## src/rtl/dcr_host_regs.sv

```systemverilog
// dcr_host_regs: DCR register slave for the SATA host controller.
//   Decodes DCR_ABus[0:4] against C_DCR_BASE and passes the bus through when
//   not selected. A held-ack FSM runs one register access per transaction.
//   Holds ring setup, host-owned indices, the interrupt status/enable and
//   per-port error request/ack handshakes.
// Ports:
//   sys_clk/sys_rst          clock, async active-high reset
//   DCR_Read/Write/ABus/Sl_DBus  DCR request side; Sl_dcrDBus/Sl_dcrAck reply
//   interrupt, soft_rst, ring_enable, DBG_STOP   control outputs
//   inband_*/outband_*       ring base/addr/index registers and engine indices
//   err_req/err_req_vld, err_ack/err_ack_vld      per-port error handshake
//   dma_state, npi_ict_state debug status (read only)
// Optional feature: define DCR_HOST_IRQ_COALESCE_EN to compile in the
//   interrupt coalescing timer on IRQSTAT bit0 (COALESCE register at 0x03).
module dcr_host_regs #(
   parameter int         C_NUM_PORTS   = 4,
   parameter int         C_IDX_W       = 12,
   parameter logic [4:0] C_DCR_BASE    = 5'h0,
   parameter int         C_RST_STRETCH = 32
) (
   input  logic                       sys_clk,
   input  logic                       sys_rst,
   input  logic                       DCR_Read,
   input  logic                       DCR_Write,
   input  logic [0:9]                 DCR_ABus,
   input  logic [0:31]                DCR_Sl_DBus,
   output logic [0:31]                Sl_dcrDBus,
   output logic                       Sl_dcrAck,
   output logic                       interrupt,
   output logic                       soft_rst,
   output logic                       ring_enable,
   output logic                       DBG_STOP,
   output logic [31:0]                inband_base,
   output logic [31:0]                inband_cons_addr,
   output logic [31:0]                outband_base,
   output logic [31:0]                outband_prod_addr,
   output logic [C_IDX_W-1:0]         inband_prod_index,
   output logic [C_IDX_W-1:0]         outband_cons_index,
   input  logic [C_IDX_W-1:0]         inband_cons_index,
   input  logic [C_IDX_W-1:0]         outband_prod_index,
   output logic [8*C_NUM_PORTS-1:0]   err_req,
   output logic [C_NUM_PORTS-1:0]     err_req_vld,
   input  logic [8*C_NUM_PORTS-1:0]   err_ack,
   input  logic [C_NUM_PORTS-1:0]     err_ack_vld,
   input  logic [32*C_NUM_PORTS-1:0]  dma_state,
   input  logic [31:0]                npi_ict_state
);
   localparam int NP = C_NUM_PORTS;
   localparam int IW = C_IDX_W;

   typedef enum logic {S_IDLE, S_ACK} state_t;

   logic        sel, req;
   logic [4:0]  reg_a;
   logic [31:0] wdata, rd_mux, irq_stat, irq_src;

   assign sel   = (DCR_ABus[0:4] == C_DCR_BASE);
   assign req   = DCR_Read | DCR_Write;
   assign reg_a = DCR_ABus[5:9];
   assign wdata = DCR_Sl_DBus;

   // ---------------- ack FSM and access capture ----------------
   state_t      state_q;
   logic        ack_q, rd_q, wr_pend_q;
   logic [4:0]  waddr_q;
   logic [31:0] rdata_q, wdata_q;

   // Read data is captured on entry to ACK and held for the whole handshake;
   // the write is committed one cycle later from the captured address/data.
   always_ff @(posedge sys_clk or posedge sys_rst) begin
      if (sys_rst) begin
         state_q   <= S_IDLE;
         ack_q     <= 1'b0;
         rd_q      <= 1'b0;
         rdata_q   <= '0;
         wr_pend_q <= 1'b0;
         waddr_q   <= '0;
         wdata_q   <= '0;
      end else begin
         wr_pend_q <= 1'b0;
         case (state_q)
            S_IDLE: if (sel && req) begin
               state_q   <= S_ACK;
               ack_q     <= 1'b1;
               rd_q      <= DCR_Read;
               rdata_q   <= rd_mux;
               wr_pend_q <= DCR_Write;
               waddr_q   <= reg_a;
               wdata_q   <= wdata;
            end
            S_ACK: if (!req) begin
               state_q <= S_IDLE;
               ack_q   <= 1'b0;
               rd_q    <= 1'b0;
            end
         endcase
      end
   end

   assign Sl_dcrAck  = ack_q;
   assign Sl_dcrDBus = (sel && ack_q && rd_q) ? rdata_q : DCR_Sl_DBus;

   // ---------------- register file ----------------
   logic              ring_en_q, ring_en_d, dbg_q, dbg_d, irq_q, irq_d;
   logic [31:0]       rst_cnt_q, rst_cnt_d, irqen_q, irqen_d;
   logic [31:0]       ib_base_q, ib_base_d, ib_caddr_q, ib_caddr_d;
   logic [31:0]       ob_base_q, ob_base_d, ob_paddr_q, ob_paddr_d;
   logic [IW-1:0]     ib_pidx_q, ib_pidx_d, ob_cidx_q, ob_cidx_d;
   logic [NP-1:0]     sticky_q, sticky_d, vld_q, vld_d;
   logic [NP-1:0][7:0] code_q, code_d, ack_code_q, ack_code_d;
   logic              ob_neq;
   logic [IW-1:0]     depth;

   assign ob_neq = (outband_prod_index != ob_cidx_q);
   assign depth  = outband_prod_index - ob_cidx_q;

`ifdef DCR_HOST_IRQ_COALESCE_EN
   logic [7:0]  thresh_q, thresh_d;
   logic [15:0] tmo_q, tmo_d, timer_q, timer_d;
   logic        coal_ok;
   // Zero disables a criterion; with both disabled bit0 passes immediately.
   assign coal_ok = ((thresh_q == 8'd0) && (tmo_q == 16'd0)) ||
                    ((thresh_q != 8'd0) && (32'(depth) >= 32'(thresh_q))) ||
                    ((tmo_q != 16'd0) && (timer_q >= tmo_q));
`endif

   always_comb begin
      irq_stat         = '0;
      irq_stat[0]      = ob_neq;
      irq_stat[1]      = (ib_pidx_q == inband_cons_index);
      irq_stat[8 +: NP] = sticky_q;
      irq_src          = irq_stat;
`ifdef DCR_HOST_IRQ_COALESCE_EN
      irq_src[0]       = ob_neq & coal_ok;
`endif
   end

   always_comb begin
      rd_mux = '0;
      case (reg_a)
         5'h00: rd_mux = irq_stat;
         5'h01: rd_mux = irqen_q;
         5'h02: rd_mux = {29'h0, dbg_q, soft_rst, ring_en_q};
`ifdef DCR_HOST_IRQ_COALESCE_EN
         5'h03: rd_mux = {8'h0, thresh_q, tmo_q};
`endif
         5'h04: rd_mux = ib_base_q;
         5'h05: rd_mux = ib_caddr_q;
         5'h06: rd_mux = 32'(ib_pidx_q);
         5'h07: rd_mux = 32'(inband_cons_index);
         5'h08: rd_mux = ob_base_q;
         5'h09: rd_mux = ob_paddr_q;
         5'h0a: rd_mux = 32'(ob_cidx_q);
         5'h0b: rd_mux = 32'(outband_prod_index);
         5'h1f: rd_mux = npi_ict_state;
         default: rd_mux = '0;
      endcase
      for (int p = 0; p < NP; p++) begin
         if (reg_a == 5'(12 + p)) rd_mux = {16'h0, ack_code_q[p], 7'h0, vld_q[p]};
         if (reg_a == 5'(20 + p)) rd_mux = dma_state[32*p +: 32];
      end
   end

   always_comb begin
      ring_en_d  = ring_en_q;
      dbg_d      = dbg_q;
      rst_cnt_d  = (rst_cnt_q != 32'd0) ? rst_cnt_q - 32'd1 : 32'd0;
      irqen_d    = irqen_q;
      ib_base_d  = ib_base_q;
      ib_caddr_d = ib_caddr_q;
      ob_base_d  = ob_base_q;
      ob_paddr_d = ob_paddr_q;
      ib_pidx_d  = ib_pidx_q;
      ob_cidx_d  = ob_cidx_q;
      sticky_d   = sticky_q;
      vld_d      = vld_q;
      code_d     = code_q;
      ack_code_d = ack_code_q;
      irq_d      = |(irqen_q & irq_src);
`ifdef DCR_HOST_IRQ_COALESCE_EN
      thresh_d   = thresh_q;
      tmo_d      = tmo_q;
      // Timer runs while bit0 is up, saturating, and restarts when it drops.
      timer_d    = !ob_neq ? 16'd0 : (timer_q == 16'hffff) ? timer_q : timer_q + 16'd1;
`endif
      if (wr_pend_q) begin
         case (waddr_q)
            5'h00: sticky_d = sticky_q & ~wdata_q[8 +: NP];
            5'h01: irqen_d = wdata_q;
            5'h02: begin
               ring_en_d = wdata_q[0];
               dbg_d     = wdata_q[2];
               if (wdata_q[1]) rst_cnt_d = 32'(C_RST_STRETCH);
            end
`ifdef DCR_HOST_IRQ_COALESCE_EN
            5'h03: begin
               thresh_d = wdata_q[23:16];
               tmo_d    = wdata_q[15:0];
            end
`endif
            // Ring addresses are frozen while the engines own the rings.
            5'h04: if (!ring_en_q) ib_base_d  = wdata_q;
            5'h05: if (!ring_en_q) ib_caddr_d = wdata_q;
            5'h06: ib_pidx_d = wdata_q[IW-1:0];
            5'h08: if (!ring_en_q) ob_base_d  = wdata_q;
            5'h09: if (!ring_en_q) ob_paddr_d = wdata_q;
            5'h0a: ob_cidx_d = wdata_q[IW-1:0];
            default: ;
         endcase
         for (int p = 0; p < NP; p++)
            if ((waddr_q == 5'(12 + p)) && !vld_q[p]) begin
               code_d[p] = wdata_q[7:0];
               vld_d[p]  = 1'b1;
            end
      end
      // Ack handling comes last so a completing port's sticky bit beats a W1C.
      for (int p = 0; p < NP; p++)
         if (err_ack_vld[p]) begin
            vld_d[p]      = 1'b0;
            ack_code_d[p] = err_ack[8*p +: 8];
            sticky_d[p]   = 1'b1;
         end
   end

   always_ff @(posedge sys_clk or posedge sys_rst) begin
      if (sys_rst) begin
         ring_en_q  <= 1'b0;
         dbg_q      <= 1'b0;
         irq_q      <= 1'b0;
         rst_cnt_q  <= '0;
         irqen_q    <= '0;
         ib_base_q  <= '0;
         ib_caddr_q <= '0;
         ob_base_q  <= '0;
         ob_paddr_q <= '0;
         ib_pidx_q  <= '0;
         ob_cidx_q  <= '0;
         sticky_q   <= '0;
         vld_q      <= '0;
         code_q     <= '0;
         ack_code_q <= '0;
`ifdef DCR_HOST_IRQ_COALESCE_EN
         thresh_q   <= '0;
         tmo_q      <= '0;
         timer_q    <= '0;
`endif
      end else begin
         ring_en_q  <= ring_en_d;
         dbg_q      <= dbg_d;
         irq_q      <= irq_d;
         rst_cnt_q  <= rst_cnt_d;
         irqen_q    <= irqen_d;
         ib_base_q  <= ib_base_d;
         ib_caddr_q <= ib_caddr_d;
         ob_base_q  <= ob_base_d;
         ob_paddr_q <= ob_paddr_d;
         ib_pidx_q  <= ib_pidx_d;
         ob_cidx_q  <= ob_cidx_d;
         sticky_q   <= sticky_d;
         vld_q      <= vld_d;
         code_q     <= code_d;
         ack_code_q <= ack_code_d;
`ifdef DCR_HOST_IRQ_COALESCE_EN
         thresh_q   <= thresh_d;
         tmo_q      <= tmo_d;
         timer_q    <= timer_d;
`endif
      end
   end

   assign interrupt          = irq_q;
   assign soft_rst           = (rst_cnt_q != 32'd0);
   assign ring_enable        = ring_en_q;
   assign DBG_STOP           = dbg_q;
   assign inband_base        = ib_base_q;
   assign inband_cons_addr   = ib_caddr_q;
   assign outband_base       = ob_base_q;
   assign outband_prod_addr  = ob_paddr_q;
   assign inband_prod_index  = ib_pidx_q;
   assign outband_cons_index = ob_cidx_q;
   assign err_req            = code_q;
   assign err_req_vld        = vld_q;

endmodule

```

## config.mk

```make
export PLATFORM = ihp-sg13g2
export DESIGN_NAME = dcr_host_regs
export DESIGN_NICKNAME = d
export VERILOG_FILES = /design/src/rtl/dcr_host_regs.sv
export SDC_FILE = /design/constraint.sdc
export NUM_CORES = 1
export LEC_CHECK = 0
export ABC_AREA = 1
export BUFFER_PORTS_ARGS = -buffer_cell sg13g2_buf_2
export CAP_MARGIN = 20
export CORE_MARGIN = 20
export CORE_UTILIZATION = 45
export DETAILED_ROUTE_END_ITERATION = 8
export PLACE_DENSITY = 0.73
export SLEW_MARGIN = 40
export SYNTH_ARGS = -nofsm -noshare
export SYNTH_HDL_FRONTEND = slang
export SYNTH_SLANG_ARGS = --single-unit
```

## constraint.sdc

```tcl
create_clock -name sys_clk -period 7 [get_ports sys_clk]
set_input_delay 1.05 -clock sys_clk [delete_from_list [all_inputs] [get_ports sys_clk]]
set_output_delay 1.05 -clock sys_clk [all_outputs]
set_load 0.01 [all_outputs]
```

==> results of run 1 <==
[worst paths after layout]
path	slack, ps	from	end
min in group asynchronous	1000	sys_rst	rdata_q[24]
max	3250	rst_cnt_q[0]	soft_rst
min reg2reg	290	rst_cnt_q[31]	rst_cnt_q[31]
min	290	rst_cnt_q[31]	rst_cnt_q[31]
max in group asynchronous	4440	sys_rst	outband_base[19]
max reg2reg	3950	rst_cnt_q[0]	rst_cnt_q[16]
[layout by cell type (no fill, tap or decap), types with 35 or more instances in the layout]
master,Yosys,routed
sg13g2_nor2_1,74,74
sg13g2_nor2b_1,38,38
sg13g2_dfrbpq_1,364,364
sg13g2_a22oi_1,93,93
sg13g2_buf_1,120,216
sg13g2_buf_2,0,490
sg13g2_nand2_1,425,425
sg13g2_nand4_1,45,45
sg13g2_o21ai_1,291,291
sg13g2_buf_16,0,48
sg13g2_inv_1,129,128
sg13g2_a21oi_1,81,81
sg13g2_a221oi_1,35,35
[sequential cells by signal, indices dropped and copies added (netlist names)]
register,count
Sl_dcrAck,1
state_q,1
sticky_q,4
irqen_q,32
inband_cons_addr,32
interrupt,1
err_req,32
rst_cnt_q,32
err_req_vld,4
rd_q,1
inband_prod_index,12
ring_enable,1
outband_cons_index,12
wdata_q,32
ack_code_q,32
DBG_STOP,1
inband_base,32
waddr_q,5
wr_pend_q,1
outband_base,32
outband_prod_addr,32
rdata_q,32
[cell families after synthesis]
kind of cell,count (synthesis),synth area share (%)
mux,29,1.70
compound gates,508,16.1
buf+inv,254,5.40
simple gates,683,17.7
xor+xnor,31,1.45
flops,364,57.6
[stage by stage]
| step | cells | setup WS [ps] | total power, W | hold WS (ps) |
|---|---|---|---|---|
| 5_1_grt | 2508 | 2920 | 0.00552 | 292 |
| 2_1_floorplan | 1869 | 2650 | 0.00350 | 264 |
| 4_1_cts | 2508 | 3240 | 0.00539 | 287 |
| 6_report | 2508 | 3250 | 0.00540 | 288 |
| 3_5_place_dp | 2450 | 3450 | 0.00371 | 278 |
| 3_3_place_gp | 2450 | 3450 | 0.00369 | 274 |
[Yosys cell counts]
master | instances | share of area [%]
sg13g2_nand2b_1 | 7 | 0.21
sg13g2_nor3_1 | 26 | 0.76
sg13g2_or2_2 | 1 | 0.035
sg13g2_a22oi_1 | 93 | 3.3
sg13g2_nor4_1 | 14 | 0.49
sg13g2_mux2_1 | 29 | 1.7
sg13g2_and3_1 | 1 | 0.041
sg13g2_nand2_2 | 1 | 0.035
sg13g2_and2_1 | 4 | 0.12
sg13g2_a21o_1 | 5 | 0.21
sg13g2_buf_1 | 120 | 2.8
sg13g2_or3_1 | 1 | 0.041
sg13g2_a21oi_1 | 81 | 2.4
sg13g2_xor2_1 | 12 | 0.56
sg13g2_nor2b_1 | 38 | 1.1
sg13g2_buf_4 | 2 | 0.094
sg13g2_a221oi_1 | 35 | 1.6
sg13g2_a21oi_2 | 3 | 0.14
sg13g2_nor2_2 | 1 | 0.035
sg13g2_o21ai_1 | 291 | 8.5
sg13g2_nand3b_1 | 2 | 0.082
sg13g2_nand2_1 | 425 | 10
sg13g2_nand4_1 | 45 | 1.6
sg13g2_buf_8 | 3 | 0.23
sg13g2_inv_1 | 129 | 2.3
sg13g2_nand3_1 | 34 | 1.0
sg13g2_xnor2_1 | 19 | 0.89
sg13g2_nor2_1 | 74 | 1.7
sg13g2_nor3_2 | 4 | 0.21
sg13g2_and4_1 | 5 | 0.23
sg13g2_dfrbpq_1 | 364 | 58
[worst max-delay path, stage by stage, from the launching register on]
cell and delay (ps):
sg13g2_dfrbpq_1 210, sg13g2_nor2_2 90, sg13g2_nand4_1 260, sg13g2_nor3_2 190
sg13g2_nand4_1 310, sg13g2_nor3_2 170, sg13g2_nand3_1 200, sg13g2_nor3_2 170
sg13g2_nand3_1 270, sg13g2_nor3_2 150, sg13g2_nand3_1 240, sg13g2_buf_2 150
[area by class of cell]
type                       count  area [sq um]  share of cell area (%)
multi-input combinational   1251         11500                    29.8
inverter                     129           704                    1.83
timing repair buffer         706          6010                    15.7
clock buffer                  57          2390                    6.22
sequential                   364         17800                    46.4
clock inverter                 1          10.9                  0.0283
[routing by layer]
| metal | wire length [um] | global-route usage, % | vias to the layer above |
|---|---|---|---|
| Metal5 | 93 | 0 | - |
| Metal4 | 5330 | 0.535 | 15 |
| Metal3 | 44700 | 21.8 | 719 |
| Metal2 | 48600 | 32.4 | 8313 |
| Metal1 | - | - | 7967 |
[where the power goes]
part / switching, W / internal (W) / total, W
Clock: 0.000615 / 0.00109 / 0.00170
Combinational: 0.000296 / 0.000190 / 0.000486
Sequential: 0.0000922 / 0.00312 / 0.00322
==> metrics.md, run 1 <==
| Metric | Value |
|---|---|
| Total of endpoints with negative setup slack in the final report | `0` |
| Final TNS setup | `0 ps` |
| Area growth from synthesis to final layout | `24.0%` |
| Count of nets left with antenna violations after detail routing | `0` |
| Synth Warn # | `1` |
| Number of well-tap cells placed | `0` |
| Die span in y | `302 um` |
| Routability-driven placement congestion ratio | `between 0.5 and 0.6` |
| Core footprint | `67400 sq um` |
| Number of clock sinks seen by CTS | `around 360` |
| Final hold vios | `0` |
| Final Cell Area | `approximately 38000 sq um` |
| Share of cells above drive strength 1 | `22.3%` |
| TritonRoute pass-1 iters | `5` |
| Number of nets at the end of the flow | `2773` |
| Avg Vias per Cell | `6.78` |
| Sequential element share of the synthesized area | `57.6%` |
| Max-fanout violation count | `0` |
| Status | `finished clean` |
| Number of placement rows | `68` |
| Worst setup path class | `register to output port` |
| Number of clock buffers inserted by TritonCTS | `55` |
| Syn Area/Cell | `between 15 and 20 sq um` |
| Remaining design rule violation count | `0` |
| Worst-case headroom to the max-slew limit | `between 70% and 80%` |
| Number of setup buffers added after CTS | `0` |
| Utilization after layout | `approximately 57%` |
| Hold-fix buffers, CTS | `0` |
| Fill count | `3632` |
| Global-route wire length before repair | `around 140000 um` |
| Worst min-delay path class | `register to register` |
| Buffer type at the clock tree root | `sg13g2_buf_8` |
| VDD IR-drop max | `3.17 mV` |
| Worst skew pair latency | `330 ps` |
| Diode count | `0` |
| Post-synthesis cell count | `1869` |
| Estimated wirelength of the detail-placed design | `about 80000 um` |
| Number of cells on the worst reg-to-reg path | `15` |
| Post-synthesis cell type count | `31` |
| Data required time of the worst path | `5950 ps` |
| Vias in the first global route | `between 15000 and 20000` |
| Average wire length per cell after detail routing | `39.3 um` |
| Hold Path Depth | `1` |
| Total global-route track usage | `13.4%` |
| Time the final worst path needs with I/O delays and setup | `3750 ps` |
| Arrival time at the worst endpoint | `about 2700 ps` |
| Clock transition at the register clock pins on the worst setup and hold paths after CTS | `30 ps` |
| Largest buffer count on any clock path | `3` |
| Final Slew Violations | `0` |
| FF+latch count, synth | `364` |
| Ratio of final minimum period to clock period | `53.6%` |
| TritonCTS clock tree | `done` |
| Total congestion overflow | `0` |
| Number of H-tree levels | `3` |
| Initial antenna violation count | `0` |
| Port Buffer Count | `490` |
| Top-level port count | `491` |
| Starting density of the core | `roughly 46%` |
| Maximum number of pins on one net before global-route repair | `9` |
| Number of maximum-capacitance constraint violations | `0` |
| Synthesized cell area | `roughly 31000 sq um` |
| Unrepaired setup endpoints after global routing | `no` |
| Maximum fanout count along the critical path | `5` |
| Area after DPL | `around 36000 sq um` |
| Kind of end point of the critical path | `output port` |
| Post_cts resized | `0` |
| Overall routed net length | `slightly below 100000 um` |
| Kind of launch point of the worst setup path | `register` |
| Achievable Freq | `266 MHz` |
| Post-synthesis net count | `2135` |
| Die Footprint | `roughly 90000 sq um` |
| Clock tree skew after final layout | `17.1 ps` |
| DR iter-0 viols | `1278` |
| Pwr/cell area | `141 nW/um^2` |
| Horizontal die dimension | `302 um` |
| Via count | `17000` |
| LEAKAGE | `around 2000 nW` |
| Transition time at the pin with the least slew margin | `around 690 ps` |
No activity file was read; power rests on OpenSTA's default activity.
==> run 2: changes to the inputs <==
==> constraint.sdc (replaced) <==
create_clock -name sys_clk -period 3.28 [get_ports sys_clk]
set_input_delay 0.492 -clock sys_clk [delete_from_list [all_inputs] [get_ports sys_clk]]
set_output_delay 0.492 -clock sys_clk [all_outputs]
set_load 0.01 [all_outputs]
==> run 2 against run 1 <==
Compared with the run above:
- total power rose by 110%
- largest power group unchanged
- wire length rose by 0.47%
- flip-flop and latch count did not move
- utilization rose by 0.21 points
- first-iteration DRC count rose by 5.2%
- final area rose by 0.37%
- non-clock buffer count rose by 12
- register-to-register slack got worse by 3300 ps
- clock power rose by 110%
- largest cell class unchanged
- via count rose by 0.23%
- worst hold slack got worse by 6.4 ps
- combinational power rose by 110%
==> metrics.md, run 2 (synthesis results as in run 1) <==
| Metric | Value |
|---|---|
| Number of H-tree levels | `3 (unchanged)` |
| TritonRoute pass-1 iters | `5 (unchanged)` |
| Overall routed net length | `99100 um (+0.47%)` |
| TritonCTS clock tree | `done` |
| Maximum fanout count along the critical path | `4 (-1)` |
| Area after DPL | `36100 sq um (+0.27%)` |
| Max-fanout violation count | `0 (unchanged)` |
| Routability-driven placement congestion ratio | `0.594 (-0.70%)` |
| Share of cells above drive strength 1 | `22.9% (+0.57 points)` |
| Worst setup path class | `register to output port` |
| Clock transition at the register clock pins on the worst setup and hold paths after CTS | `30 ps (about the same)` |
| Ratio of final minimum period to clock period | `roughly nine tenths` |
| Time the final worst path needs with I/O delays and setup | `2940 ps` |
| Starting density of the core | `46.0% (unchanged)` |
| Buffer type at the clock tree root | `sg13g2_buf_8` |
| Core footprint | `67400 sq um (unchanged)` |
| Transition time at the pin with the least slew margin | `1040 ps (+348 ps)` |
| Total global-route track usage | `13.5% (+0.13 points)` |
| Worst-case headroom to the max-slew limit | `58.5% (-14 points)` |
| Top-level port count | `491 (unchanged)` |
| Worst skew pair latency | `330 ps (about the same)` |
| Total congestion overflow | `0 (unchanged)` |
| Die Footprint | `91400 sq um (unchanged)` |
| Hold-fix buffers, CTS | `0 (unchanged)` |
| Number of nets at the end of the flow | `2785 (+0.43%)` |
| Clock tree skew after final layout | `8.65 ps (-8.49 ps)` |
| Maximum number of pins on one net before global-route repair | `9 (unchanged)` |
| Number of well-tap cells placed | `0 (unchanged)` |
| Minimum setup slack after placement | `444 ps (-3010 ps)` |
| Largest buffer count on any clock path | `3 (unchanged)` |
| Data required time of the worst path | `2790 ps (-3160 ps)` |
| Total of endpoints with negative setup slack in the final report | `0 (unchanged)` |
| Number of clock buffers inserted by TritonCTS | `55 (unchanged)` |
| Pwr/cell area | `299 nW/um^2 (+110%)` |
| Number of clock sinks seen by CTS | `364 (unchanged)` |
| Vias in the first global route | `16500 (-1.4%)` |
| Achievable Freq | `about 340 MHz` |
| Average wire length per cell after detail routing | `39.3 um (about the same)` |
| Most common cell after layout, fill and taps aside | `sg13g2_buf_2` |
| Worst hold slack | `282 ps (-6.41 ps)` |
| Via count | `17100 (+0.23%)` |
| Status | `finished clean` |
| Reg-to-reg setup timing slack | `650 ps (-3300 ps)` |
| Most frequent cells in the layout | `503 x sg13g2_buf_2, 425 x sg13g2_nand2_1, 364 x sg13g2_dfrbpq_1` |
| Initial antenna violation count | `0 (unchanged)` |
| Final Cell Area | `38500 sq um (+0.37%)` |
| Diode count | `0 (unchanged)` |
| Area growth from synthesis to final layout | `24.5%` |
| Worst-case setup margin in the final layout | `341 ps (-2910 ps)` |
| Remaining design rule violation count | `0 (unchanged)` |
| Global-route wire length before repair | `138000 um (+0.55%)` |
| Final hold vios | `0 (unchanged)` |
| Number of maximum-capacitance constraint violations | `0 (unchanged)` |
| Estimated wirelength of the detail-placed design | `80000 um (+0.30%)` |
| Die span in y | `302 um (unchanged)` |
| Final Slew Violations | `0 (unchanged)` |
| Count of nets left with antenna violations after detail routing | `0 (unchanged)` |
| Utilization after layout | `57.2% (+0.21 points)` |
| Unrepaired setup endpoints after global routing | `no` |
| VDD IR-drop max | `7.56 mV (+140%)` |
| Avg Vias per Cell | `6.77 (-0.25%)` |
| Arrival time at the worst endpoint | `2450 ps (-250 ps)` |
| Kind of end point of the critical path | `output port` |
| Port Buffer Count | `490 (unchanged)` |
| Kind of launch point of the worst setup path | `register` |
| Number of placement rows | `68 (unchanged)` |
| LEAKAGE | `2040 nW (-0.63%)` |
| DR iter-0 viols | `1344 (+5.2%)` |
| Worst min-delay path class | `register to register` |
| Final TNS setup | `0 ps (unchanged)` |
| Horizontal die dimension | `302 um (unchanged)` |
==> run 2: cell count changes in the layout (fill, tap and decap cells not counted), sizes merged <==
cell and delta:
buf +12
==> run 2: worst max-delay path: stages, from the launching register on <==
cell and delay [ps]:
sg13g2_dfrbpq_1 210, sg13g2_nor2_2 80, sg13g2_nand4_1 240, sg13g2_nor3_2 190
sg13g2_nand4_1 150, sg13g2_buf_2 130, sg13g2_nor3_2 120, sg13g2_nand3_1 190
sg13g2_nor3_2 170, sg13g2_nand3_1 120, sg13g2_buf_4 100, sg13g2_nor3_2 90
sg13g2_nand3_1 200, sg13g2_buf_2 140
==> run 2: per-stage QoR <==
stage          cells  power, W
2_1_floorplan   1869   0.00744
3_3_place_gp    2457   0.00788
3_5_place_dp    2457   0.00792
4_1_cts         2515    0.0115
5_1_grt         2520    0.0118
6_report        2520    0.0115
==> run 2: cell type report <==
| cell class | instances | area (sq um) |
|---|---|---|
| inverters | 129 | 708 |
| repair buffers | 718 | 6150 |
| multi-input cells | 1251 | 11500 |
| clock buffers | 57 | 2390 |
| flip-flops and latches | 364 | 17800 |
| clock inverters | 1 | 10.9 |
| fillers | 3628 | 28800 |
==> run 2: final timing paths <==
path / startpoint / endpoint / cells after the start
worst min register to register: rst_cnt_q[31] / rst_cnt_q[31] / 1
max in group asynchronous: sys_rst / inband_cons_addr[8] / 6
worst max-delay path: rst_cnt_q[0] / soft_rst / 13
min in group asynchronous: sys_rst / rdata_q[24] / 2
worst max register to register: rst_cnt_q[0] / rst_cnt_q[2] / 16
worst min-delay path: rst_cnt_q[31] / rst_cnt_q[31] / 1
==> run 2: timing repair <==
action,CTS,global route
setup buffers,0,5
endpoints found under the setup margin,0,1
gates resized for setup,0,0
==> run 2: power breakdown <==
group | switching (W) | internal (W) | total, W
registers | 0.000195 | 0.00667 | 0.00686
clock network | 0.00131 | 0.00232 | 0.00363
logic | 0.000629 | 0.000406 | 0.00104
==> run 2: metal layers <==
layer	share of wire [%]	track usage, %	routed length (um)	up-vias
Metal5	0.11	0	108	-
Metal4	6.4	0.648	6370	16
Metal3	45	21.8	44600	761
Metal2	48	32.9	48000	8287
Metal1	-	-	-	7989
